This run uses the IHP SG13G2 PDK with a modified .lib file. The gates' delay, capacitance and power values were changed, so the results differ from those of the original IHP SG13G2. The other PDK files (.lef, .gds, wire RC) are unchanged.

## config.mk

```make
export PLATFORM = ihp-sg13g2
export DESIGN_NAME = dlx_fetch_unit
export DESIGN_NICKNAME = d
export VERILOG_FILES = /design/src/rtl/dlx_pkg.sv /design/src/rtl/dlx_next_pc.sv /design/src/rtl/dlx_fetch_unit.sv
export SDC_FILE = /design/constraint.sdc
export NUM_CORES = 1
export LEC_CHECK = 0
export BUFFER_PORTS_ARGS = -buffer_cell sg13g2_buf_2
export CAP_MARGIN = 20
export CORE_UTILIZATION = 57
export CTS_CLUSTER_DIAMETER = 80
export DETAILED_ROUTE_END_ITERATION = 8
export LIB_FILES = /design/modified/sg13g2_stdcell_typ_1p20V_25C.lib
export PLACE_DENSITY = 0.82
export SLEW_MARGIN = 10
export SYNTH_ARGS = -nofsm -noshare
export SYNTH_HDL_FRONTEND = slang
export SYNTH_SLANG_ARGS = --single-unit
```

## constraint.sdc

```tcl
create_clock -name clk -period 4.8 [get_ports clk]
set_clock_uncertainty 0.2 [all_clocks]
set_input_delay 1.44 -clock clk [delete_from_list [all_inputs] [get_ports clk]]
set_output_delay 1.44 -clock clk [all_outputs]
set_load 0.02 [all_outputs]
```

## src/rtl/dlx_pkg.sv

```systemverilog
// dlx_pkg: definitions shared by the DLX fetch unit and the control block.
//   fetch_state_e : fetch FSM encodings (FETCH / ISSUE / HALT)
//   PC_INC        : sequential PC increment (one 32-bit word)
//   OFF16_MSB     : top bit of the branch offset field (beqz/bnez)
//   OFF26_MSB     : top bit of the jump offset field (j/jal)
//   sext16/sext26 : sign-extend the offset fields to 32 bits
package dlx_pkg;

  typedef enum logic [1:0] {
    ST_FETCH = 2'b00,
    ST_ISSUE = 2'b01,
    ST_HALT  = 2'b10
  } fetch_state_e;

  localparam logic [31:0] PC_INC    = 32'd4;
  localparam int          OFF16_MSB = 15;
  localparam int          OFF26_MSB = 25;

  function automatic logic [31:0] sext16(input logic [OFF16_MSB:0] off);
    return {{(31 - OFF16_MSB){off[OFF16_MSB]}}, off};
  endfunction

  function automatic logic [31:0] sext26(input logic [OFF26_MSB:0] off);
    return {{(31 - OFF26_MSB){off[OFF26_MSB]}}, off};
  endfunction

endpackage

```

## src/rtl/dlx_next_pc.sv

```systemverilog
// dlx_next_pc: combinational next-PC selection for the fetch unit.
//   pc           in  32  PC of the instruction being consumed
//   off26        in  26  instruction[25:0] (branch offset is its low 16 bits)
//   branch_taken in  1   beqz/bnez condition true
//   jump         in  1   j/jal
//   jump_reg     in  1   jr/jalr
//   jr_target    in  32  register target for jump_reg
//   next_pc      out 32  unaligned next PC; alignment handling is the caller's
// Priority: jump_reg > jump > branch_taken > sequential. All adds wrap at 32 bits.
module dlx_next_pc
  import dlx_pkg::*;
(
  input  logic [31:0]        pc,
  input  logic [OFF26_MSB:0] off26,
  input  logic               branch_taken,
  input  logic               jump,
  input  logic               jump_reg,
  input  logic [31:0]        jr_target,
  output logic [31:0]        next_pc
);

  logic [31:0] pc4;

  assign pc4 = pc + PC_INC;

  always_comb begin
    next_pc = pc4;
    if (jump_reg)          next_pc = jr_target;
    else if (jump)         next_pc = pc4 + sext26(off26);
    else if (branch_taken) next_pc = pc4 + sext16(off26[OFF16_MSB:0]);
  end

endmodule

```

## src/rtl/dlx_fetch_unit.sv

```systemverilog
// dlx_fetch_unit: DLX instruction fetch stage.
//   Holds the PC, fetches words from a variable-latency imem and presents
//   one instruction at a time to execute on a valid/ready handshake.
// Ports:
//   clk, reset (async, active high)
//   imem_req/imem_addr/imem_ack/imem_rdata : instruction memory request side
//   instruction/instr_valid/instr_ready/pc_out : handshake towards execute
//   branch_taken/jump/jump_reg/jr_target : resolution from execute, used
//     only in the cycle an instruction is consumed
//   fetch_fault : sticky fault (imem timeout, or misaligned target)
// Parameters: RESET_PC, IMEM_TIMEOUT (1..255 cycles of waiting for ack).
// Build option: DLX_FETCH_ALIGN_CHK_EN -- when defined, a misaligned next PC
//   at consume raises fetch_fault and halts with the bad PC left on pc_out;
//   when undefined the low two PC bits are simply cleared.
module dlx_fetch_unit
  import dlx_pkg::*;
#(
  parameter logic [31:0] RESET_PC     = 32'h0000_0000,
  parameter int          IMEM_TIMEOUT = 15
) (
  input  logic        clk,
  input  logic        reset,
  output logic        imem_req,
  output logic [31:0] imem_addr,
  input  logic        imem_ack,
  input  logic [31:0] imem_rdata,
  output logic [31:0] instruction,
  output logic        instr_valid,
  input  logic        instr_ready,
  output logic [31:0] pc_out,
  input  logic        branch_taken,
  input  logic        jump,
  input  logic        jump_reg,
  input  logic [31:0] jr_target,
  output logic        fetch_fault
);

  localparam logic [7:0] TMO_LAST = 8'(IMEM_TIMEOUT - 1);

  fetch_state_e state_q, state_d;
  logic [31:0]  pc_q, pc_d;
  logic [31:0]  instr_q, instr_d;
  logic         valid_q, valid_d;
  logic         req_q, req_d;
  logic         fault_q, fault_d;
  logic [7:0]   cnt_q, cnt_d;
  logic [31:0]  npc;

  dlx_next_pc u_next_pc (
    .pc           (pc_q),
    .off26        (instr_q[OFF26_MSB:0]),
    .branch_taken (branch_taken),
    .jump         (jump),
    .jump_reg     (jump_reg),
    .jr_target    (jr_target),
    .next_pc      (npc)
  );

  always_ff @(posedge clk or posedge reset) begin
    if (reset) begin
      state_q <= ST_FETCH;
      pc_q    <= RESET_PC;
      instr_q <= 32'h0;
      valid_q <= 1'b0;
      req_q   <= 1'b0;
      fault_q <= 1'b0;
      cnt_q   <= 8'h0;
    end else begin
      state_q <= state_d;
      pc_q    <= pc_d;
      instr_q <= instr_d;
      valid_q <= valid_d;
      req_q   <= req_d;
      fault_q <= fault_d;
      cnt_q   <= cnt_d;
    end
  end

  always_comb begin
    state_d = state_q;
    pc_d    = pc_q;
    instr_d = instr_q;
    valid_d = valid_q;
    req_d   = req_q;
    fault_d = fault_q;
    cnt_d   = cnt_q;
    case (state_q)
      ST_FETCH: begin
        req_d = 1'b1;
        // Ack/timeout only count once the request is actually on the bus;
        // this also drops an ack left over from before a reset.
        if (req_q) begin
          if (imem_ack) begin
            instr_d = imem_rdata;
            valid_d = 1'b1;
            req_d   = 1'b0;
            cnt_d   = 8'h0;
            state_d = ST_ISSUE;
          end else if (cnt_q == TMO_LAST) begin
            fault_d = 1'b1;
            req_d   = 1'b0;
            state_d = ST_HALT;
          end else begin
            cnt_d = cnt_q + 8'd1;
          end
        end
      end
      ST_ISSUE: begin
        if (instr_ready) begin
          valid_d = 1'b0;
`ifdef DLX_FETCH_ALIGN_CHK_EN
          // Keep the bad target in pc so it is visible on pc_out.
          pc_d = npc;
          if (npc[1:0] != 2'b00) begin
            fault_d = 1'b1;
            state_d = ST_HALT;
          end else begin
            req_d   = 1'b1;
            state_d = ST_FETCH;
          end
`else
          pc_d    = npc & ~32'h3;
          req_d   = 1'b1;
          state_d = ST_FETCH;
`endif
        end
      end
      ST_HALT: begin
        req_d = 1'b0;
      end
      default: begin
        req_d   = 1'b0;
        state_d = ST_HALT;
      end
    endcase
  end

  assign imem_req    = req_q;
  assign imem_addr   = pc_q;
  assign instruction = instr_q;
  assign instr_valid = valid_q;
  assign pc_out      = pc_q;
  assign fetch_fault = fault_q;

endmodule

```

## ihp-sg13g2_excerpts/config.mk

```make
# Excerpt of ihp-sg13g2/config.mk
# A value set with ?= is a default, which the design's own settings replace.
export DONT_USE_CELLS += \
sg13g2_lgcp_1 \
sg13g2_sighold \
sg13g2_slgcp_1 \
sg13g2_dfrbp_2
export IO_PLACER_V ?= Metal2
export IO_PLACER_H ?= Metal3
export CORE_MARGIN ?= 17.5
export PLACE_DENSITY ?= 0.65
export MIN_ROUTING_LAYER    ?= Metal2
export MAX_ROUTING_LAYER    ?= Metal5
```

## ihp-sg13g2_excerpts/tech.lef

```lef
# Excerpt of ihp-sg13g2/lef/sg13g2_tech.lef
LAYER Metal2
  TYPE ROUTING ;
  DIRECTION VERTICAL ;
  PITCH 0.48 ;
  WIDTH 0.20 ;
END Metal2
LAYER Metal3
  TYPE ROUTING ;
  DIRECTION HORIZONTAL ;
  PITCH 0.42 ;
  WIDTH 0.20 ;
END Metal3
LAYER Metal4
  TYPE ROUTING ;
  DIRECTION VERTICAL ;
  PITCH 0.48 ;
  WIDTH 0.20 ;
END Metal4
LAYER Metal5
  TYPE ROUTING ;
  DIRECTION HORIZONTAL ;
  PITCH 0.42 ;
  WIDTH 0.20 ;
END Metal5
# Excerpt of ihp-sg13g2/lef/sg13g2_stdcell.lef
SITE CoreSite
  CLASS CORE ;
  SIZE 0.48 BY 3.78 ;
END CoreSite
```

## ihp-sg13g2_excerpts/setRC.tcl

```tcl
# Excerpt of ihp-sg13g2/setRC.tcl
# Resistance in kohm and capacitance in pF, per um of wire. Final timing uses extracted values instead.
set_layer_rc -layer Metal2 -resistance 2.53519E-03 -capacitance 1.69121E-04
set_layer_rc -layer Metal3 -resistance 1.54329E-03 -capacitance 1.82832E-04
set_layer_rc -layer Metal4 -resistance 6.31424E-04 -capacitance 1.66454E-04
set_layer_rc -layer Metal5 -resistance 6.84051E-04 -capacitance 8.57431E-05
set_wire_rc -signal -resistance 2.07259E-03 -capacitance 1.73072E-04
set_wire_rc -clock -resistance 2.48603E-03 -capacitance 1.44812E-04
```

## ihp-sg13g2_excerpts/modified/cells.lib

```liberty
/* modified .lib: these are not the original PDK's values */
/* An excerpt, not the whole library; the values are the modified ones that the flow read. It holds,
   for a selection of cell families, the type with the most instances after synthesis (run 1). It
   also covers part of the worst setup path after synthesis (run 1). Some of that path's arcs have
   their delay table, with only the index points near the path's slews and loads. Where several
   tables fit an arc's edges, the slowest sets its delay; tables that set no delay on this path are
   left out. The other tables are samples, cut to their first index points. Everything else is left
   out. */
/* /design/modified/sg13g2_stdcell_typ_1p20V_25C.lib (modified) */
library (sg13g2_stdcell_typ_1p20V_25C) {
  delay_model : table_lookup;
  capacitive_load_unit (1,pf);
  leakage_power_unit : "1pW";
  time_unit : "1ns";
  voltage_unit : "1V";
  input_threshold_pct_fall : 50;
  input_threshold_pct_rise : 50;
  nom_voltage : 1.2;
  output_threshold_pct_fall : 50;
  output_threshold_pct_rise : 50;
  slew_lower_threshold_pct_fall : 20;
  slew_lower_threshold_pct_rise : 20;
  slew_upper_threshold_pct_fall : 80;
  slew_upper_threshold_pct_rise : 80;
  power_lut_template (POWER_7x7ds1) {
    variable_1 : input_transition_time;
    variable_2 : total_output_net_capacitance;
  }
  lu_table_template (TIMING_DELAY_7x7ds1) {
    variable_1 : input_net_transition;
    variable_2 : total_output_net_capacitance;
  }
  power_lut_template (passive_POWER_7x1ds1) {
    variable_1 : input_transition_time;
  }
  cell (sg13g2_a21oi_1) {
    area : 9.072;
    cell_leakage_power : 147.675;
    pin (Y) {
      direction : "output";
      function : "!((A1*A2)+B1)";
      max_capacitance : 0.3;
      timing () {
        related_pin : "B1";
        timing_sense : negative_unate;
        timing_type : combinational;
        when : "(A1 * !A2)";
        cell_fall (TIMING_DELAY_7x7ds1) {
          index_1 ("0.0186, 0.0966");
          index_2 ("0.001, 0.0234");
          values ( \
            "0.0209254, 0.0698919", \
            "0.0414056, 0.113292" \
          );
        }
      }
    }
    pin (A1) {
      direction : "input";
      capacitance : 0.00274267;
    }
    pin (A2) {
      direction : "input";
      capacitance : 0.00277504;
    }
    pin (B1) {
      direction : "input";
      capacitance : 0.00261924;
    }
  }
  cell (sg13g2_and2_1) {
    area : 9.072;
    cell_leakage_power : 143.114;
    pin (X) {
      direction : "output";
      function : "(A*B)";
      max_capacitance : 0.3;
    }
    pin (A) {
      direction : "input";
      capacitance : 0.0031782;
    }
    pin (B) {
      direction : "input";
      capacitance : 0.00317015;
    }
  }
  cell (sg13g2_and4_1) {
    area : 14.5152;
    pin (X) {
      direction : "output";
      function : "(A*B*C*D)";
      max_capacitance : 0.3;
      timing () {
        related_pin : "D";
        timing_sense : positive_unate;
        timing_type : combinational;
        cell_rise (TIMING_DELAY_7x7ds1) {
          index_1 ("0.0186, 0.0966");
          index_2 ("0.001, 0.0234");
          values ( \
            "0.139669, 0.222515", \
            "0.167619, 0.250848" \
          );
        }
      }
    }
    pin (A) {
      direction : "input";
      capacitance : 0.00296221;
    }
    pin (B) {
      direction : "input";
      capacitance : 0.00311974;
    }
    pin (C) {
      direction : "input";
      capacitance : 0.00311399;
    }
    pin (D) {
      direction : "input";
      capacitance : 0.00312394;
    }
  }
  cell (sg13g2_buf_1) {
    area : 7.2576;
    cell_leakage_power : 101.492;
    pin (X) {
      direction : "output";
      function : "A";
      max_capacitance : 0.3;
    }
    pin (A) {
      direction : "input";
      capacitance : 0.0024671;
    }
  }
  cell (sg13g2_buf_8) {
    area : 23.5872;
    pin (X) {
      direction : "output";
      function : "A";
      max_capacitance : 2.4;
      timing () {
        related_pin : "A";
        timing_sense : positive_unate;
        timing_type : combinational;
        cell_rise (TIMING_DELAY_7x7ds1) {
          index_1 ("0.0186, 0.0966, 0.174");
          index_2 ("0.001, 0.1872, 0.312");
          values ( \
            "0.054753, 0.126137, 0.169126", \
            "0.0918049, 0.164341, 0.207185", \
            "0.11591, 0.190371, 0.233122" \
          );
        }
      }
    }
    pin (A) {
      direction : "input";
      capacitance : 0.0093367;
    }
  }
  cell (sg13g2_dfrbpq_1) {
    area : 48.9888;
    cell_leakage_power : 541.147;
    pin (Q) {
      direction : "output";
      function : "IQ";
      max_capacitance : 0.3;
      timing () {
        related_pin : "CLK";
        timing_sense : non_unate;
        timing_type : rising_edge;
        cell_rise (TIMING_DELAY_7x7ds1) {
          index_1 ("0.0186, 0.0966");
          index_2 ("0.0234, 0.039");
          values ( \
            "0.1994, 0.238385", \
            "0.233732, 0.272821" \
          );
        }
      }
    }
    pin (CLK) {
      direction : "input";
      capacitance : 0.00357289;
      internal_power () {
        rise_power (passive_POWER_7x1ds1) {
          index_1 ("0.0186, 0.0966");
          values ( \
            "0.0121515, 0.0117266" \
          );
        }
      }
    }
    pin (D) {
      direction : "input";
      capacitance : 0.00183131;
    }
    pin (RESET_B) {
      direction : "input";
      capacitance : 0.00656179;
    }
    ff (IQ,IQN) {
      clear : "RESET_B'";
      clocked_on : "CLK";
      next_state : "D";
    }
  }
  cell (sg13g2_inv_1) {
    area : 5.4432;
    cell_leakage_power : 66.7834;
    pin (Y) {
      direction : "output";
      function : "!(A)";
      max_capacitance : 0.3;
      timing () {
        related_pin : "A";
        timing_sense : negative_unate;
        timing_type : combinational;
        cell_rise (TIMING_DELAY_7x7ds1) {
          index_1 ("0.0186, 0.0966, 0.174");
          index_2 ("0.001, 0.0234, 0.039");
          values ( \
            "0.0252946, 0.104423, 0.157609", \
            "0.0489951, 0.156676, 0.211981", \
            "0.0608349, 0.198067, 0.259822" \
          );
        }
      }
    }
    pin (A) {
      direction : "input";
      capacitance : 0.00318287;
    }
  }
  cell (sg13g2_mux2_1) {
    area : 18.144;
    cell_leakage_power : 362.118;
    pin (X) {
      direction : "output";
      function : "(!S*A0)+(S*A1)";
      max_capacitance : 0.3;
      timing () {
        related_pin : "S";
        timing_sense : negative_unate;
        timing_type : combinational;
        when : "(A0 * !A1)";
        cell_fall (TIMING_DELAY_7x7ds1) {
          index_1 ("0.0186, 0.0966, 0.174");
          index_2 ("0.001, 0.0234, 0.039");
          values ( \
            "0.178803, 0.264042, 0.310646", \
            "0.22187, 0.307016, 0.353777", \
            "0.249313, 0.334307, 0.381261" \
          );
        }
      }
    }
    pin (A0) {
      direction : "input";
      capacitance : 0.00380935;
    }
    pin (A1) {
      direction : "input";
      capacitance : 0.00395192;
    }
    pin (S) {
      direction : "input";
      capacitance : 0.00691892;
    }
  }
  cell (sg13g2_nand2_1) {
    area : 7.2576;
    cell_leakage_power : 60.9342;
    pin (Y) {
      direction : "output";
      function : "!(A*B)";
      max_capacitance : 0.3;
      internal_power () {
        related_pin : "B";
        rise_power (POWER_7x7ds1) {
          index_1 ("0.0186, 0.0966, 0.174");
          index_2 ("0.001, 0.0234, 0.039");
          values ( \
            "0.00166879, 0.00179501, 0.0017739", \
            "0.00153828, 0.00167855, 0.001683", \
            "0.00163781, 0.0016258, 0.00165754" \
          );
        }
      }
    }
    pin (A) {
      direction : "input";
      capacitance : 0.00297251;
    }
    pin (B) {
      direction : "input";
      capacitance : 0.00306746;
    }
  }
  cell (sg13g2_nand4_1) {
    area : 10.8864;
    pin (Y) {
      direction : "output";
      function : "!(A*B*C*D)";
      max_capacitance : 0.3;
      timing () {
        related_pin : "B";
        timing_sense : negative_unate;
        timing_type : combinational;
        cell_fall (TIMING_DELAY_7x7ds1) {
          index_1 ("0.0186, 0.0966");
          index_2 ("0.001, 0.0234");
          values ( \
            "0.0626764, 0.219294", \
            "0.085452, 0.247478" \
          );
        }
      }
    }
    pin (A) {
      direction : "input";
      capacitance : 0.00295716;
    }
    pin (B) {
      direction : "input";
      capacitance : 0.00310065;
    }
    pin (C) {
      direction : "input";
      capacitance : 0.00311994;
    }
    pin (D) {
      direction : "input";
      capacitance : 0.00308932;
    }
  }
  cell (sg13g2_nor2_1) {
    area : 7.2576;
    cell_leakage_power : 64.6803;
    pin (Y) {
      direction : "output";
      function : "!(A+B)";
      max_capacitance : 0.3;
    }
    pin (A) {
      direction : "input";
      capacitance : 0.00334475;
    }
    pin (B) {
      direction : "input";
      capacitance : 0.00321097;
    }
  }
  cell (sg13g2_nor3_2) {
    area : 16.3296;
    pin (Y) {
      direction : "output";
      function : "!(A+B+C)";
      max_capacitance : 0.6;
      timing () {
        related_pin : "A";
        timing_sense : negative_unate;
        timing_type : combinational;
        cell_rise (TIMING_DELAY_7x7ds1) {
          index_1 ("0.0186, 0.0966");
          index_2 ("0.001, 0.0468, 0.078");
          values ( \
            "0.0705186, 0.277258, 0.415947", \
            "0.0958393, 0.30489, 0.444081" \
          );
        }
      }
    }
    pin (A) {
      direction : "input";
      capacitance : 0.00633566;
    }
    pin (B) {
      direction : "input";
      capacitance : 0.00632698;
    }
    pin (C) {
      direction : "input";
      capacitance : 0.00612904;
    }
  }
  cell (sg13g2_o21ai_1) {
    area : 9.072;
    cell_leakage_power : 136.771;
    pin (Y) {
      direction : "output";
      function : "!((A1+A2)*B1)";
      max_capacitance : 0.3;
      timing () {
        related_pin : "A1";
        timing_sense : negative_unate;
        timing_type : combinational;
        cell_rise (TIMING_DELAY_7x7ds1) {
          index_1 ("0.0186, 0.0966");
          index_2 ("0.001, 0.0234, 0.039");
          values ( \
            "0.0795414, 0.266116, 0.393871", \
            "0.113464, 0.304678, 0.43277" \
          );
        }
      }
      internal_power () {
        related_pin : "B1";
        rise_power (POWER_7x7ds1) {
          index_1 ("0.0186, 0.0966, 0.174");
          index_2 ("0.001, 0.0234");
          values ( \
            "0.00208863, 0.002722", \
            "0.00189948, 0.00243091", \
            "0.00208235, 0.00225251" \
          );
        }
      }
    }
    pin (A1) {
      direction : "input";
      capacitance : 0.00404586;
    }
    pin (A2) {
      direction : "input";
      capacitance : 0.00400872;
    }
    pin (B1) {
      direction : "input";
      capacitance : 0.00385156;
    }
  }
  cell (sg13g2_or3_2) {
    area : 14.5152;
    pin (X) {
      direction : "output";
      function : "(A+B+C)";
      max_capacitance : 0.6;
      timing () {
        related_pin : "B";
        timing_sense : positive_unate;
        timing_type : combinational;
        cell_rise (TIMING_DELAY_7x7ds1) {
          index_1 ("0.0966, 0.174");
          index_2 ("0.001, 0.0468");
          values ( \
            "0.14037, 0.230771", \
            "0.176797, 0.270031" \
          );
        }
      }
    }
    pin (A) {
      direction : "input";
      capacitance : 0.00268912;
    }
    pin (B) {
      direction : "input";
      capacitance : 0.0026224;
    }
    pin (C) {
      direction : "input";
      capacitance : 0.00249258;
    }
  }
  cell (sg13g2_or4_1) {
    area : 14.5152;
    cell_leakage_power : 167.547;
    pin (X) {
      direction : "output";
      function : "(A+B+C+D)";
      max_capacitance : 0.3;
    }
    pin (A) {
      direction : "input";
      capacitance : 0.00269136;
    }
    pin (B) {
      direction : "input";
      capacitance : 0.00259704;
    }
    pin (C) {
      direction : "input";
      capacitance : 0.00256297;
    }
    pin (D) {
      direction : "input";
      capacitance : 0.00247758;
    }
  }
  cell (sg13g2_tielo) {
    area : 7.2576;
    cell_leakage_power : 45.1214;
    pin (L_LO) {
      direction : "output";
      function : "0";
    }
  }
  cell (sg13g2_xnor2_1) {
    area : 14.5152;
    cell_leakage_power : 268.778;
    pin (Y) {
      direction : "output";
      function : "!(A^B)";
      max_capacitance : 0.3;
      timing () {
        related_pin : "A";
        timing_sense : non_unate;
        timing_type : combinational;
        cell_rise (TIMING_DELAY_7x7ds1) {
          index_1 ("0.0186, 0.0966, 0.174");
          index_2 ("0.001, 0.0234");
          values ( \
            "0.0641874, 0.21997", \
            "0.0966866, 0.257928", \
            "0.116876, 0.290713" \
          );
        }
      }
    }
    pin (A) {
      direction : "input";
      capacitance : 0.00545314;
    }
    pin (B) {
      direction : "input";
      capacitance : 0.00493566;
    }
  }
}
```

(results with the modified .lib)
; ---- The excerpt's cells in the synthesized netlist (run 1)
[synth_cell_usage]
columns = lib_cell, count, area_um2
row1 = o21ai_1, 110, 997.9
row2 = nand2_1, 109, 791.1
row3 = buf_1, 84, 609.6
row4 = dfrbpq_1, 75, 3674.2
row5 = nor2_1, 67, 486.3
row6 = xnor2_1, 42, 609.6
row7 = inv_1, 41, 223.2
row8 = a21oi_1, 40, 362.9
row9 = mux2_1, 33, 598.8
row10 = and2_1, 30, 272.2
row11 = nand4_1, 23, 250.4
row12 = and4_1, 10, 145.2
row13 = or4_1, 7, 101.6
row14 = buf_8, 6, 141.5
row15 = nor3_2, 3, 49.0
row16 = or3_2, 1, 14.5
row17 = tielo, 1, 7.3
row18 = other types (21), 266, 2910.9
row19 = all cells, 948, 12246.0

; ---- Slew, load and delay along the worst setup path after synthesis (run 1)
; No wires, ideal clock.
[synth_path_start]
path_kind = reg-to-reg
launch_clock_arrival_ns = 0.0000
[synth_arcs]
columns = lib_cell, pins, edge_in_out, in_slew_ns, fanout, load_pF, arc_delay_ns
row1 = dfrbpq_1, CLK -> Q, rise -> rise, 0.0000, 3, 0.0254, 0.1962
row2 = buf_2, A -> X, rise -> rise, 0.1000, 10, 0.0323, 0.1404
row3 = and4_1, D -> X, rise -> rise, 0.0759, 1, 0.0029, 0.1672
row4 = buf_2, A -> X, rise -> rise, 0.0398, 5, 0.0160, 0.0876
row5 = and3_1, C -> X, rise -> rise, 0.0440, 1, 0.0029, 0.1188
row6 = buf_2, A -> X, rise -> rise, 0.0322, 4, 0.0123, 0.0784
row7 = buf_2, A -> X, rise -> rise, 0.0367, 10, 0.0411, 0.1238
row8 = mux2_1, S -> X, rise -> fall, 0.0913, 1, 0.0028, 0.2257
row9 = a22oi_1, A2 -> Y, fall -> rise, 0.0451, 2, 0.0060, 0.0949
row10 = a21oi_1, B1 -> Y, rise -> fall, 0.0890, 2, 0.0059, 0.0545
row11 = nor3_1, B -> Y, fall -> rise, 0.0555, 2, 0.0054, 0.1240
row12 = a21oi_1, A2 -> Y, rise -> fall, 0.1142, 3, 0.0104, 0.1140
row13 = a221oi_1, B2 -> Y, fall -> rise, 0.0821, 2, 0.0063, 0.1678
row14 = nor2b_1, A -> Y, rise -> fall, 0.1409, 3, 0.0099, 0.0862
row15 = nor4_1, C -> Y, fall -> rise, 0.0608, 2, 0.0060, 0.1715
row16 = or3_2, B -> X, rise -> rise, 0.1650, 1, 0.0095, 0.1898
row17 = buf_8, A -> X, rise -> rise, 0.0483, 10, 0.0467, 0.0865
row18 = mux2_1, S -> X, rise -> fall, 0.0369, 1, 0.0064, 0.2095
row19 = nor3_2, A -> Y, fall -> rise, 0.0588, 2, 0.0058, 0.1053
row20 = or4_1, D -> X, rise -> rise, 0.0791, 1, 0.0032, 0.1142
row21 = nand4_1, B -> Y, rise -> fall, 0.0378, 1, 0.0018, 0.0742
[synth_path_end]
t_arrival_ns = 2.7305
required_time_ns = 4.4826
path_slack_ns = 1.7521

(results with the modified .lib)
==> metrics.txt, run 1 <==
root buffer cell=buf_8; WS Path Type=reg2reg; crit share post-route=77.89%; Final HPWL DP=between 20000 and 25000 um; CTS Buf Count=17; Core Box Area=0.02096 mm2; IO Count=170; Syn Std Cell Area=0.01225 mm2; initial core utilization=roughly three fifths; net switching power=between 0.0015 and 0.002 W; H-tree Lvls=4; Max Fanout on Critical Path=8; Mapped Cells=about 950; n_taps=0; fmax=between 200 and 300 MHz; antenna cells=0; Rel. slew slack=80.86%; Fin Hold WS=~0.059 ns; max-fanout violation count=1; crit-path most repeated cell=nand3_1; Die Area=0.03297 mm2; setup TNS=0 ns; Crit path largest cell delay=0.43 ns; clock network fraction of design power=approximately 16%; vias in the first global route=between 6000 and 7000; WL final=~28000 um; WHS Path Cells=1; TritonCTS clock tree=done; RD Place Congestion=between 0.5 and 0.6; Combinational Power Share=between 40% and 50%; element type at the critical path start=register; status=finished with violations; Hold Path Class=reg2reg; Die H=181.6 um; clock sink total=75; critical path arrival=3.73 ns; RSZ-0062 raised after global routing=false; failing checks=fanout limit; Seq/Total Area, Yosys=between 30 and 40%; Row Count=38; synth warn=1; ordered cell list for the critical path=and4_1 -> and3_1 -> nand4_1 -> xnor2_1 -> nand3_1 -> nand3_1 -> or2_1 -> a221oi_1 -> nor2b_1 -> nor4_1 -> or3_2 -> buf_1 -> o21ai_1 -> a221oi_1 -> mux2_1 -> nand3_1; Setup Fix Bufs, Post-CTS=0; Max VDD drop=around 0.0063 V; Post-synth top flop=dfrbpq_1; DR WL/cell=about 26 um; Worst-path clk slew=approximately 0.030 ns; largest net degree at the start of global routing=17; Switching Fraction=around 39%; placed cell count=approximately 1100; Worst Setup SP=imem_addr[9]$_DFFE_PP0P_; Yosys reg bits=between 70 and 80; final setup fails=0; CP Buf/Inv Count=1; Final nets=between 1000 and 1500; Skew-Pair Late Insertion Delay=about 0.30 ns; synth unique cells=38; top-area cell type share of the netlist area=a little under a third; share of cells above drive strength 1=between 15 and 20%; Post-CTS Hold Fix Bufs=0; Final Total Pwr=0.004499 W; CP max stage cell=nand4_1; HP Start=fetch_fault$_DFFE_PP0P_; number of antenna violations at the first check in global routing=0; part of the power in registers=between 30 and 40%; Via density=about 6.4; most numerous cell in the Yosys netlist=o21ai_1; final hold viol count=0; Reg2Reg Depth=16; number of remaining DRC errors=0; remaining global-route overflow=0; capturing element type of the critical path=register; Bufs on Longest Clock Path=2; fill cell count=approximately 1100; first-pass GRT wire length=about 45000 um; ANT nets after route=0; leak pwr=approximately 440 nW; gr usage total=a little under an eighth; largest delay contributor family on the critical path=simple AND/OR/NAND/NOR gates; Internal=0.002728 W; placed cell area=between 0.01 and 0.015 mm2; Die Wd=around 180 um; Max Cap Viol=0; Iter 0 DRT Violations=a little over 500; Critical Path RT=between 4 and 5 ns; layout overhead on the synthesized area=15.27%; final critical-path required period=~3.7 ns; Mapped Avg Cell Area=between 10 and 15 um2; design area=roughly 0.014 mm2; final number of max-transition violations=0; Yosys top cell by area=dfrbpq_1; port buffer count=about 160; CTS-repair resized insts=0; pwr dens=318.6 mW/mm2; Reg-to-Reg Start=imem_addr[9]$_DFFE_PP0P_; drt pass-1 iters=5; CP Depth=16; vias=7091; Synth area leaders=dfrbpq_1 (30%), o21ai_1 (8.1%), nand2_1 (6.5%); Synth top cells by count=o21ai_1 (110), nand2_1 (109), buf_1 (84); final std cells w/o fill=roughly 1100; Worst Tran Pin Value=between 0.4 and 0.5 ns
-- layout by cell type (no fill, tap or decap), types with 21 or more instances in the layout --
| cell type | netlist | layout |
|---|---|---|
| nor2b_1 | 21 | 21 |
| mux2_1 | 33 | 33 |
| nand2_1 | 109 | 109 |
| a21oi_1 | 40 | 40 |
| buf_1 | 84 | 80 |
| buf_2 | 15 | 163 |
| xnor2_1 | 42 | 42 |
| o21ai_1 | 110 | 110 |
| nor3_1 | 22 | 22 |
| dfrbpq_1 | 75 | 75 |
| and2_1 | 30 | 30 |
| a22oi_1 | 33 | 33 |
| inv_1 | 41 | 41 |
| nor2_1 | 67 | 67 |
| nand3_1 | 46 | 46 |
| nand4_1 | 23 | 23 |
-- cell families (layout without fill, tap and decap cells) --
family	after synthesis	count (layout)	synth area share [%]
AOI/OAI and AO/OA	215	215	17.62
xor gates and xnor gates	59	59	6.993
DFF	75	75	30.00
buffers and inverters	157	307	10.31
muxes	33	33	4.889
and+or+nand+nor	408	408	30.12
other	1	4	0.05927
-- metrics by stage --
step | util (%) | setup slack (ns)
3_3_place_gp | 63.43 | 1.256
2_1_floorplan | - | 0.9669
6_report | 67.36 | 1.061
5_1_grt | 67.36 | 0.7504
3_5_place_dp | 63.43 | 1.163
4_1_cts | 67.36 | 1.099
-- cell type report --
cell class | count | area [um2] | share of cell area, %
Clock buffer | 22 | 821.9 | 5.822
Inverter | 42 | 230.4 | 1.632
Multi-Input combinational cell | 715 | 7303 | 51.73
Sequential cell | 75 | 3674 | 26.03
Tie cell | 4 | 29.03 | 0.2056
Timing Repair Buffer | 243 | 2059 | 14.59
-- power groups by stage --
| stage | logic [W] | registers, W | clock network, W |
|---|---|---|---|
| after floorplan | 0.00163 | 0.00161 | 0 |
| after global placement | 0.00213 | 0.00155 | 0 |
| after detailed placement | 0.00218 | 0.00156 | 0 |
| after CTS | 0.00219 | 0.00156 | 0.000745 |
| after global routing | 0.00242 | 0.00159 | 0.000772 |
| final | 0.00220 | 0.00156 | 0.000738 |
-- final timing paths --
path	end	slack, ns
max in group asynchronous	instruction[11]$_DFFE_PP0P_	2.20
min in group asynchronous	cnt_q[6]$_DFFE_PP0P_	1.35
max	imem_addr[31]$_DFFE_PP0P_	1.06
max reg2reg	imem_addr[31]$_DFFE_PP0P_	1.06
min	fetch_fault$_DFFE_PP0P_	0.06
min reg2reg	fetch_fault$_DFFE_PP0P_	0.06
-- routing by layer --
metal | GRT usage [%] | up-vias | wire [um]
Metal1 | - | 3608 | -
Metal2 | 28.42 | 3219 | 13870
Metal3 | 18.43 | 255 | 12850
Metal4 | 0.1771 | 9 | 1348
Metal5 | 0 | - | 67
-- worst reg2reg max path: stages (launching register included) --
cell      delay [ns]
dfrbpq_1        0.24
and4_1          0.26
and3_1          0.22
nand4_1         0.43
xnor2_1         0.28
nand3_1         0.08
nand3_1         0.12
or2_1           0.17
a221oi_1        0.20
nor2b_1         0.11
nor4_1          0.24
or3_2           0.25
buf_1           0.20
o21ai_1         0.12
a221oi_1        0.19
mux2_1          0.27
nand3_1         0.04
-- flip-flops by register name (all words and copies together) (netlist names) --
register and cells:
cnt_q 8, fetch_fault 1, imem_addr 30, imem_req 1
instr_valid 1, instruction 32, state_q 2
No activity file was read; power rests on OpenSTA's default activity.
==> inputs of run 2 (changes only) <==
ABC_AREA = 1   (was not set)
CORE_UTILIZATION = 56   (was 57)
clock period = 3.5 ns   (was 4.8 ns; I/O delays follow)
(results with the modified .lib)
==> run 2 against run 1 <==
Compared with the run above: the flow still finishes with violations (fanout limit); via count down 2.4%; combinational power down 84%; synthesized area down 8.7%; critical path type unchanged; non-clock buffer count up 27; critical path depth up 18; fmax up 10%; clock power up 38%; largest power group is now registers.
==> metrics.txt, run 2 <==
layout overhead on the synthesized area=23.49% (was 15.27%); Metal3 Wirelength=11160 um (was 12850 um); Fin Hold WS=0.05564 ns (was 0.05925 ns); fmax=295.0 MHz (was 267.5 MHz); Yosys reg bits=75 (unchanged); Crit path largest cell delay=0.17 ns (was 0.43 ns); status=finished with violations (unchanged); Bufs on Longest Clock Path=2 (unchanged); commonest non-fill, non-tap cell in the layout=nand2_1 (was buf_2); n_taps=0 (unchanged); final std cells w/o fill=1216 (was 1101); Synth top cells by count=nand2_1 (241), inv_1 (137), a21oi_1 (95) (was o21ai_1 (110), nand2_1 (109), buf_1 (84)); Reg2Reg Depth=34 (was 16); largest net degree at the start of global routing=17 (unchanged); setup TNS=0 ns (unchanged); H-tree Lvls=4 (unchanged); Mapped Cells=990 (was 948); Layout Utilization=70.17% (was 67.36%); max-fanout violation count=1 (unchanged); WL final=26620 um (was 28140 um); Iter 0 DRT Violations=402 (was 509); placed cell count=1148 (was 1079); Mapped Avg Cell Area=11.29 um2 (was 12.92 um2); Metal2 Wirelength=13700 um (was 13870 um); Core Box Area=0.01967 mm2 (was 0.02096 mm2); clock sink total=75 (unchanged); final number of max-transition violations=0 (unchanged); first-pass GRT wire length=40010 um (was 44910 um); Post-synth top flop=dfrbpq_1 (unchanged); Synth area leaders=dfrbpq_1 (33%), nand2_1 (16%), a21oi_1 (7.7%) (was dfrbpq_1 (30%), o21ai_1 (8.1%), nand2_1 (6.5%)); RD Place Congestion=0.5598 (was 0.5439); drt pass-1 iters=5 (unchanged); vias=6922 (was 7091); Yosys top cell by area=dfrbpq_1 (unchanged); multi-input combinational cell area=0.006198 mm2 (was 0.007303 mm2); number of flip-flops in the largest register=32 (unchanged); Max Cap Viol=0 (unchanged); most frequent cells in the layout=nand2_1 (229), buf_2 (165), inv_1 (133) (was buf_2 (163), o21ai_1 (110), nand2_1 (109)); leak pwr=389.3 nW (was 444.3 nW); Die Area=0.03107 mm2 (was 0.03297 mm2); capturing element type of the critical path=register (unchanged); Via density=5.692 (was 6.441); TritonCTS clock tree=done (unchanged); IO Count=170 (unchanged); Seq/Total Area, Yosys=32.87% (was 30.00%); fill cell count=1003 (was 1105); Reg area=0.003676 mm2 (was 0.003674 mm2); Hold EP=fetch_fault$_DFFE_PP0P_ (unchanged); crit share post-route=96.85% (was 77.89%); Worst R2R End=imem_addr[26]$_DFFE_PP0P_ (was imem_addr[31]$_DFFE_PP0P_); Critical Path RT=3.50 ns (was 4.79 ns); gr usage total=11.06% (was 11.48%); critical path arrival=3.39 ns (was 3.73 ns); final setup fails=0 (unchanged); synth warn=1 (unchanged); vias in the first global route=6478 (was 6971); Combinational Power Share=13.4% (was 49.0%); Die H=176.3 um (was 181.6 um); number of remaining DRC errors=0 (unchanged); remaining global-route overflow=0 (unchanged); clock network fraction of design power=38.8% (was 16.4%); Row Count=37 (was 38); root buffer cell=buf_8 (unchanged); Hold Path Class=reg2reg (unchanged); initial core utilization=56.82% (was 58.43%); Syn Std Cell Area=0.01118 mm2 (was 0.01225 mm2); DR WL/cell=21.89 um (was 25.56 um); Worst Tran Pin Value=0.3361 ns (was 0.4800 ns); Skew-Pair Late Insertion Delay=0.30 ns (about the same); part of the power in registers=47.8% (was 34.6%); top-area cell type share of the netlist area=32.87% (was 30.00%); number of antenna violations at the first check in global routing=0 (unchanged); failing checks=fanout limit (unchanged); synth unique cells=29 (was 38); R2R setup slack=0.11 ns (was 1.06 ns); Max Fanout on Critical Path=4 (was 8); HP Start=fetch_fault$_DFFE_PP0P_ (unchanged); Worst-path clk slew=0.03 ns (about the same); WS Path Type=reg2reg (unchanged); antenna cells=0 (unchanged); final critical-path required period=3.390 ns (was 3.739 ns); final hold viol count=0 (unchanged); element type at the critical path start=register (unchanged); wire length on Metal4=1755 um (was 1348 um); share of cells above drive strength 1=20.15% (was 17.89%); Final nets=1284 (was 1169); port buffer count=163 (unchanged); Switching Fraction=22.12% (was 39.35%); Max VDD drop=0.004387 V (was 0.006338 V); Die Wd=176.3 um (was 181.6 um); Final HPWL DP=20490 um (was 22780 um); pwr dens=189.8 mW/mm2 (was 318.6 mW/mm2); WHS Path Cells=1 (unchanged); CP max stage cell=dfrbpq_2 (was nand4_1); ANT nets after route=0 (unchanged); RSZ-0062 raised after global routing=true (was false); Internal=0.002040 W (was 0.002728 W); most numerous cell in the Yosys netlist=nand2_1 (was o21ai_1); Rel. slew slack=86.60% (was 80.86%); net switching power=0.0005794 W (was 0.001770 W); Reg-to-Reg Start=imem_addr[4]$_DFFE_PP0P_ (was imem_addr[9]$_DFFE_PP0P_); CTS Buf Count=17 (unchanged)
[run 2: cell types whose count changed after synthesis, moves of 24 or more]
cell | previous run | this run
nand3_1 | 46 | 91
o21ai_1 | 110 | 58
a21oi_1 | 40 | 95
a22oi_1 | 33 | 8
mux2_1 | 33 | 9
and2_1 | 30 | 6
nand2_1 | 109 | 241
inv_1 | 41 | 137
[run 2: power by group through the flow]
| stage | combinational, W | clock [W] | sequential, W |
|---|---|---|---|
| after floorplan | 0.000224 | 0 | 0.00127 |
| after global placement | 0.000320 | 0 | 0.00126 |
| after CTS | 0.000328 | 0.00103 | 0.00125 |
| after detailed placement | 0.000324 | 0 | 0.00126 |
| final | 0.000352 | 0.00102 | 0.00125 |
| after global routing | 0.000388 | 0.00107 | 0.00125 |
[run 2: what timing repair did]
action                                  CTS  global route
endpoints found under the setup margin    0             8
hold buffers                              0             0
gates resized for setup                   0            26
setup buffers                             0            47
[run 2: how the worst max path moves through the flow]
stage	to	cells after the start	startpoint	slack, ns
3_3_place_gp	imem_addr[31]$_DFFE_PP0P_	31	imem_addr[4]$_DFFE_PP0P_	0.16
6_report	imem_addr[26]$_DFFE_PP0P_	34	imem_addr[4]$_DFFE_PP0P_	0.11
4_1_cts	imem_addr[30]$_DFFE_PP0P_	29	imem_addr[4]$_DFFE_PP0P_	0.03
2_1_floorplan	cnt_q[0]$_DFFE_PP0P_	1	reset	0.06
5_1_grt	imem_addr[26]$_DFFE_PP0P_	34	imem_addr[4]$_DFFE_PP0P_	-0.29
3_5_place_dp	imem_addr[30]$_DFFE_PP0P_	29	imem_addr[4]$_DFFE_PP0P_	0.07
[run 2: cell type report]
type,count,share of cell area (%)
Tie cell,4,0.2103
Clock buffer,22,5.955
Inverter,145,5.929
Timing Repair Buffer,270,16.37
Multi-Input combinational cell,700,44.91
Sequential cell,75,26.63
[run 2: worst max-delay path, delay by kind of cell (launching register included)]
family        cells  cell delay (ns)
simple gates     25             2.27
flops             1             0.17
buf+inv           9             0.66
[run 2: cell families after synthesis]
family,synth area share (%)
AOI/OAI and AO/OA,13.76
xor gates and xnor gates,3.117
buffers and inverters,12.21
DFF,32.87
muxes,1.461
other,0.06494
and+or+nand+nor,36.51
[run 2: stage by stage]
step	cell area, um2	setup WS (ns)	total power, W
6_report	13800	0.1103	0.002620
4_1_cts	13390	0.02652	0.002607
3_5_place_dp	12570	0.07425	0.001586
5_1_grt	13800	-0.2921	0.002707
3_3_place_gp	12570	0.1605	0.001581
2_1_floorplan	11200	0.05692	0.001499
[run 2: metal layers]
layer   track usage [%]  up-vias  part of all wire, %
Metal1                -     3617                    -
Metal3            17.17      284                   42
Metal4           0.1020        3                  6.6
Metal2            28.16     3018                   51
Metal5                0        -                0.030
==> inputs of run 3 (changes only) <==
CORE_UTILIZATION = 57   (was 56)
SYNTH_HIERARCHICAL = 1   (was not set)
(results with the modified .lib)
==> run 3 against run 2 <==
Compared with the run above: the run still ends with fanout limit unresolved; core utilization up 0.55 points; worst setup slack worse by 0.020 ns; combinational power fell by 73%; final area is 2.5% higher; critical path type unchanged; clock power about the same; first-iteration DRC count is 12% higher.
==> metrics.txt, run 3 <==
TritonCTS clock tree=done (unchanged); final hold viol count=0 (unchanged); Post-CTS Hold Fix Bufs=0 (unchanged); Mapped Avg Cell Area=12.34 um2 (was 11.29 um2); RD Place Congestion=0.5866 (was 0.5598); number of flip-flops in the largest register=32 (unchanged); part of the power in registers=53.6% (was 47.8%); leak pwr=401.5 nW (was 389.3 nW); failing checks=fanout limit (unchanged); Iter 0 DRT Violations=449 (was 402); final critical-path required period=3.410 ns (was 3.390 ns); design area=0.01415 mm2 (was 0.01380 mm2); crit share post-route=97.43% (was 96.85%); largest delay contributor family on the critical path=simple AND/OR/NAND/NOR gates (unchanged); Via density=5.664 (was 5.692); critical path arrival=3.39 ns (about the same); WS Path Type=reg2reg (unchanged); number of remaining DRC errors=0 (unchanged); Crit path largest cell delay=0.19 ns (was 0.17 ns); n_taps=0 (unchanged); final setup fails=0 (unchanged); root buffer cell=buf_8 (unchanged); element type at the critical path start=register (unchanged); Critical Path RT=3.48 ns (was 3.50 ns); gr usage total=10.82% (was 11.06%); layout overhead on the synthesized area=20.45% (was 23.49%); crit-path most repeated cell=nor2_2; Rel. slew slack=86.99% (was 86.60%); pwr dens=167.6 mW/mm2 (was 189.8 mW/mm2); post-place setup slack=0.1455 ns (was 0.07425 ns); CP Buf/Inv Count=1 (was 9); Syn Std Cell Area=0.01175 mm2 (was 0.01118 mm2); share of cells above drive strength 1=22.28% (was 20.15%); largest net degree at the start of global routing=17 (unchanged); IO Count=170 (unchanged); vias=6610 (was 6922); Skew-Pair Late Insertion Delay=0.31 ns (was 0.30 ns); synth warn=4 (was 1); R2R setup slack=0.09 ns (was 0.11 ns); ordered cell list for the critical path=nand3_1 -> nor2_2 -> nand4_1 -> nor2b_2 -> nand4_1 -> nor2b_2 -> nand4_1 -> nor2_2 -> nand4_1 -> nor2_2 -> nand3_1 -> nor2_2 -> nand3_1 -> xnor2_1 -> buf_1 -> xnor2_1 -> nor2_2 -> nand2_2 -> nand3_1 -> a21oi_1 -> nor2_1 -> a21oi_2 -> a21oi_2 -> mux2_1; Final Total Pwr=0.002371 W (was 0.002620 W); initial core utilization=58.72% (was 56.82%); Core Box Area=0.02001 mm2 (was 0.01967 mm2); CTS Buf Count=17 (unchanged); final number of max-transition violations=0 (unchanged); max-fanout violation count=1 (unchanged); Max VDD drop=0.005726 V (was 0.004387 V); capturing element type of the critical path=register (unchanged); Row Count=37 (unchanged); setup TNS=0 ns (unchanged); placed cell area=0.01297 mm2 (was 0.01257 mm2); Bufs on Longest Clock Path=2 (unchanged); most frequent cells in the layout=nand2_1 (207), buf_2 (168), inv_1 (119) (was nand2_1 (229), buf_2 (165), inv_1 (133)); remaining global-route overflow=0 (unchanged); Max Fanout on Critical Path=4 (unchanged); Die H=178.6 um (was 176.3 um); Layout Utilization=70.72% (was 70.17%); Die Area=0.03188 mm2 (was 0.03107 mm2); H-tree Lvls=4 (unchanged); port buffer count=163 (unchanged); commonest non-fill, non-tap cell in the layout=nand2_1 (unchanged); Switching Fraction=16.61% (was 22.12%); net switching power=0.0003940 W (was 0.0005794 W); number of antenna violations at the first check in global routing=0 (unchanged); Final HPWL DP=20720 um (was 20490 um); fmax=293.3 MHz (was 295.0 MHz); WL final=26070 um (was 26620 um); Max Cap Viol=0 (unchanged); Final nets=1235 (was 1284); Combinational Power Share=4.0% (was 13.4%); PnR worst setup slack=0.09009 ns (was 0.1103 ns); Worst Tran Pin Value=0.3261 ns (was 0.3361 ns); ANT nets after route=0 (unchanged); Mapped Cells=952 (was 990); CP max stage cell=xnor2_1 (was dfrbpq_2); Hold Path Class=reg2reg (unchanged); Internal=0.001977 W (was 0.002040 W); first-pass GRT wire length=40290 um (was 40010 um); Die Wd=178.6 um (was 176.3 um); drt pass-1 iters=4 (was 5); antenna cells=0 (unchanged); clock network fraction of design power=42.4% (was 38.8%); Worst-path clk slew=0.03 ns (about the same); clock sink total=75 (unchanged); status=finished with violations (unchanged); RSZ-0062 raised after global routing=true (unchanged); vias in the first global route=6561 (was 6478); DR WL/cell=22.34 um (was 21.89 um)
==> run 3: changes by cell type in the layout (fill, tap and decap cells not counted), sizes merged, moves of 15 or more <==
cell   previous run  this run
inv             145       130
nand2           257       235
nand3            91        64
a21oi            95        67
buf             292       268
mux2              9        62
==> run 3: worst paths after layout <==
path	cells after the start	startpoint	to
max in group asynchronous	5	reset	imem_addr[7]$_DFFE_PP0P_
max	24	imem_addr[2]$_DFFE_PP0P_	imem_addr[30]$_DFFE_PP0P_
min in group asynchronous	3	reset	instruction[27]$_DFFE_PP0P_
min reg2reg	2	cnt_q[7]$_DFFE_PP0P_	cnt_q[7]$_DFFE_PP0P_
min	2	cnt_q[7]$_DFFE_PP0P_	cnt_q[7]$_DFFE_PP0P_
max reg2reg	24	imem_addr[2]$_DFFE_PP0P_	imem_addr[30]$_DFFE_PP0P_
==> run 3: power groups by stage <==
stage	clock network [W]	registers, W	logic, W
after detailed placement	0	0.00128	0.0000918
after CTS	0.00102	0.00127	0.0000923
after floorplan	0	0.00129	0.0000524
final	0.00101	0.00127	0.0000940
after global routing	0.00105	0.00127	0.000104
after global placement	0	0.00128	0.0000906
==> run 3: repair_timing <==
action / CTS / global route
gates resized for setup: 0 / 38
setup buffers: 0 / 29
setup endpoints to repair: 0 / 8
==> run 3: per-stage QoR <==
stage                     cells  hold WS, ns
after floorplan             958      0.04732
after global placement     1116      0.06466
after detailed placement   1116      0.06673
after CTS                  1138      0.07312
after global routing       1167      0.09434
final                      1167      0.07258
==> run 3: area by class of cell <==
| cell class | instances | area, um2 |
|---|---|---|
| Inverter | 130 | 731.2 |
| Multi-Input combinational cell | 687 | 6771 |
| Fill cell | 1007 | 5857 |
| Sequential cell | 75 | 3676 |
| Clock buffer | 22 | 821.9 |
| Tie cell | 7 | 50.80 |
| Timing Repair Buffer | 246 | 2097 |
==> run 3: tightest hold or removal path, cell delays in order (launching register included) <==
cell and delay (ns):
dfrbpq_1 0.17, nand2_1 0.04, nand2_1 0.03
==> run 3: per-layer routing <==
metal   wire [um]  vias to the layer above  part of all wire (%)  global-route usage, %
Metal1          -                     3506                     -                      -
Metal2      13690                     2944                    53                  26.51
Metal3      11530                      160                    44                  17.64
Metal4        856                        0                   3.3                      0
Metal5          0                        -                     0                      0
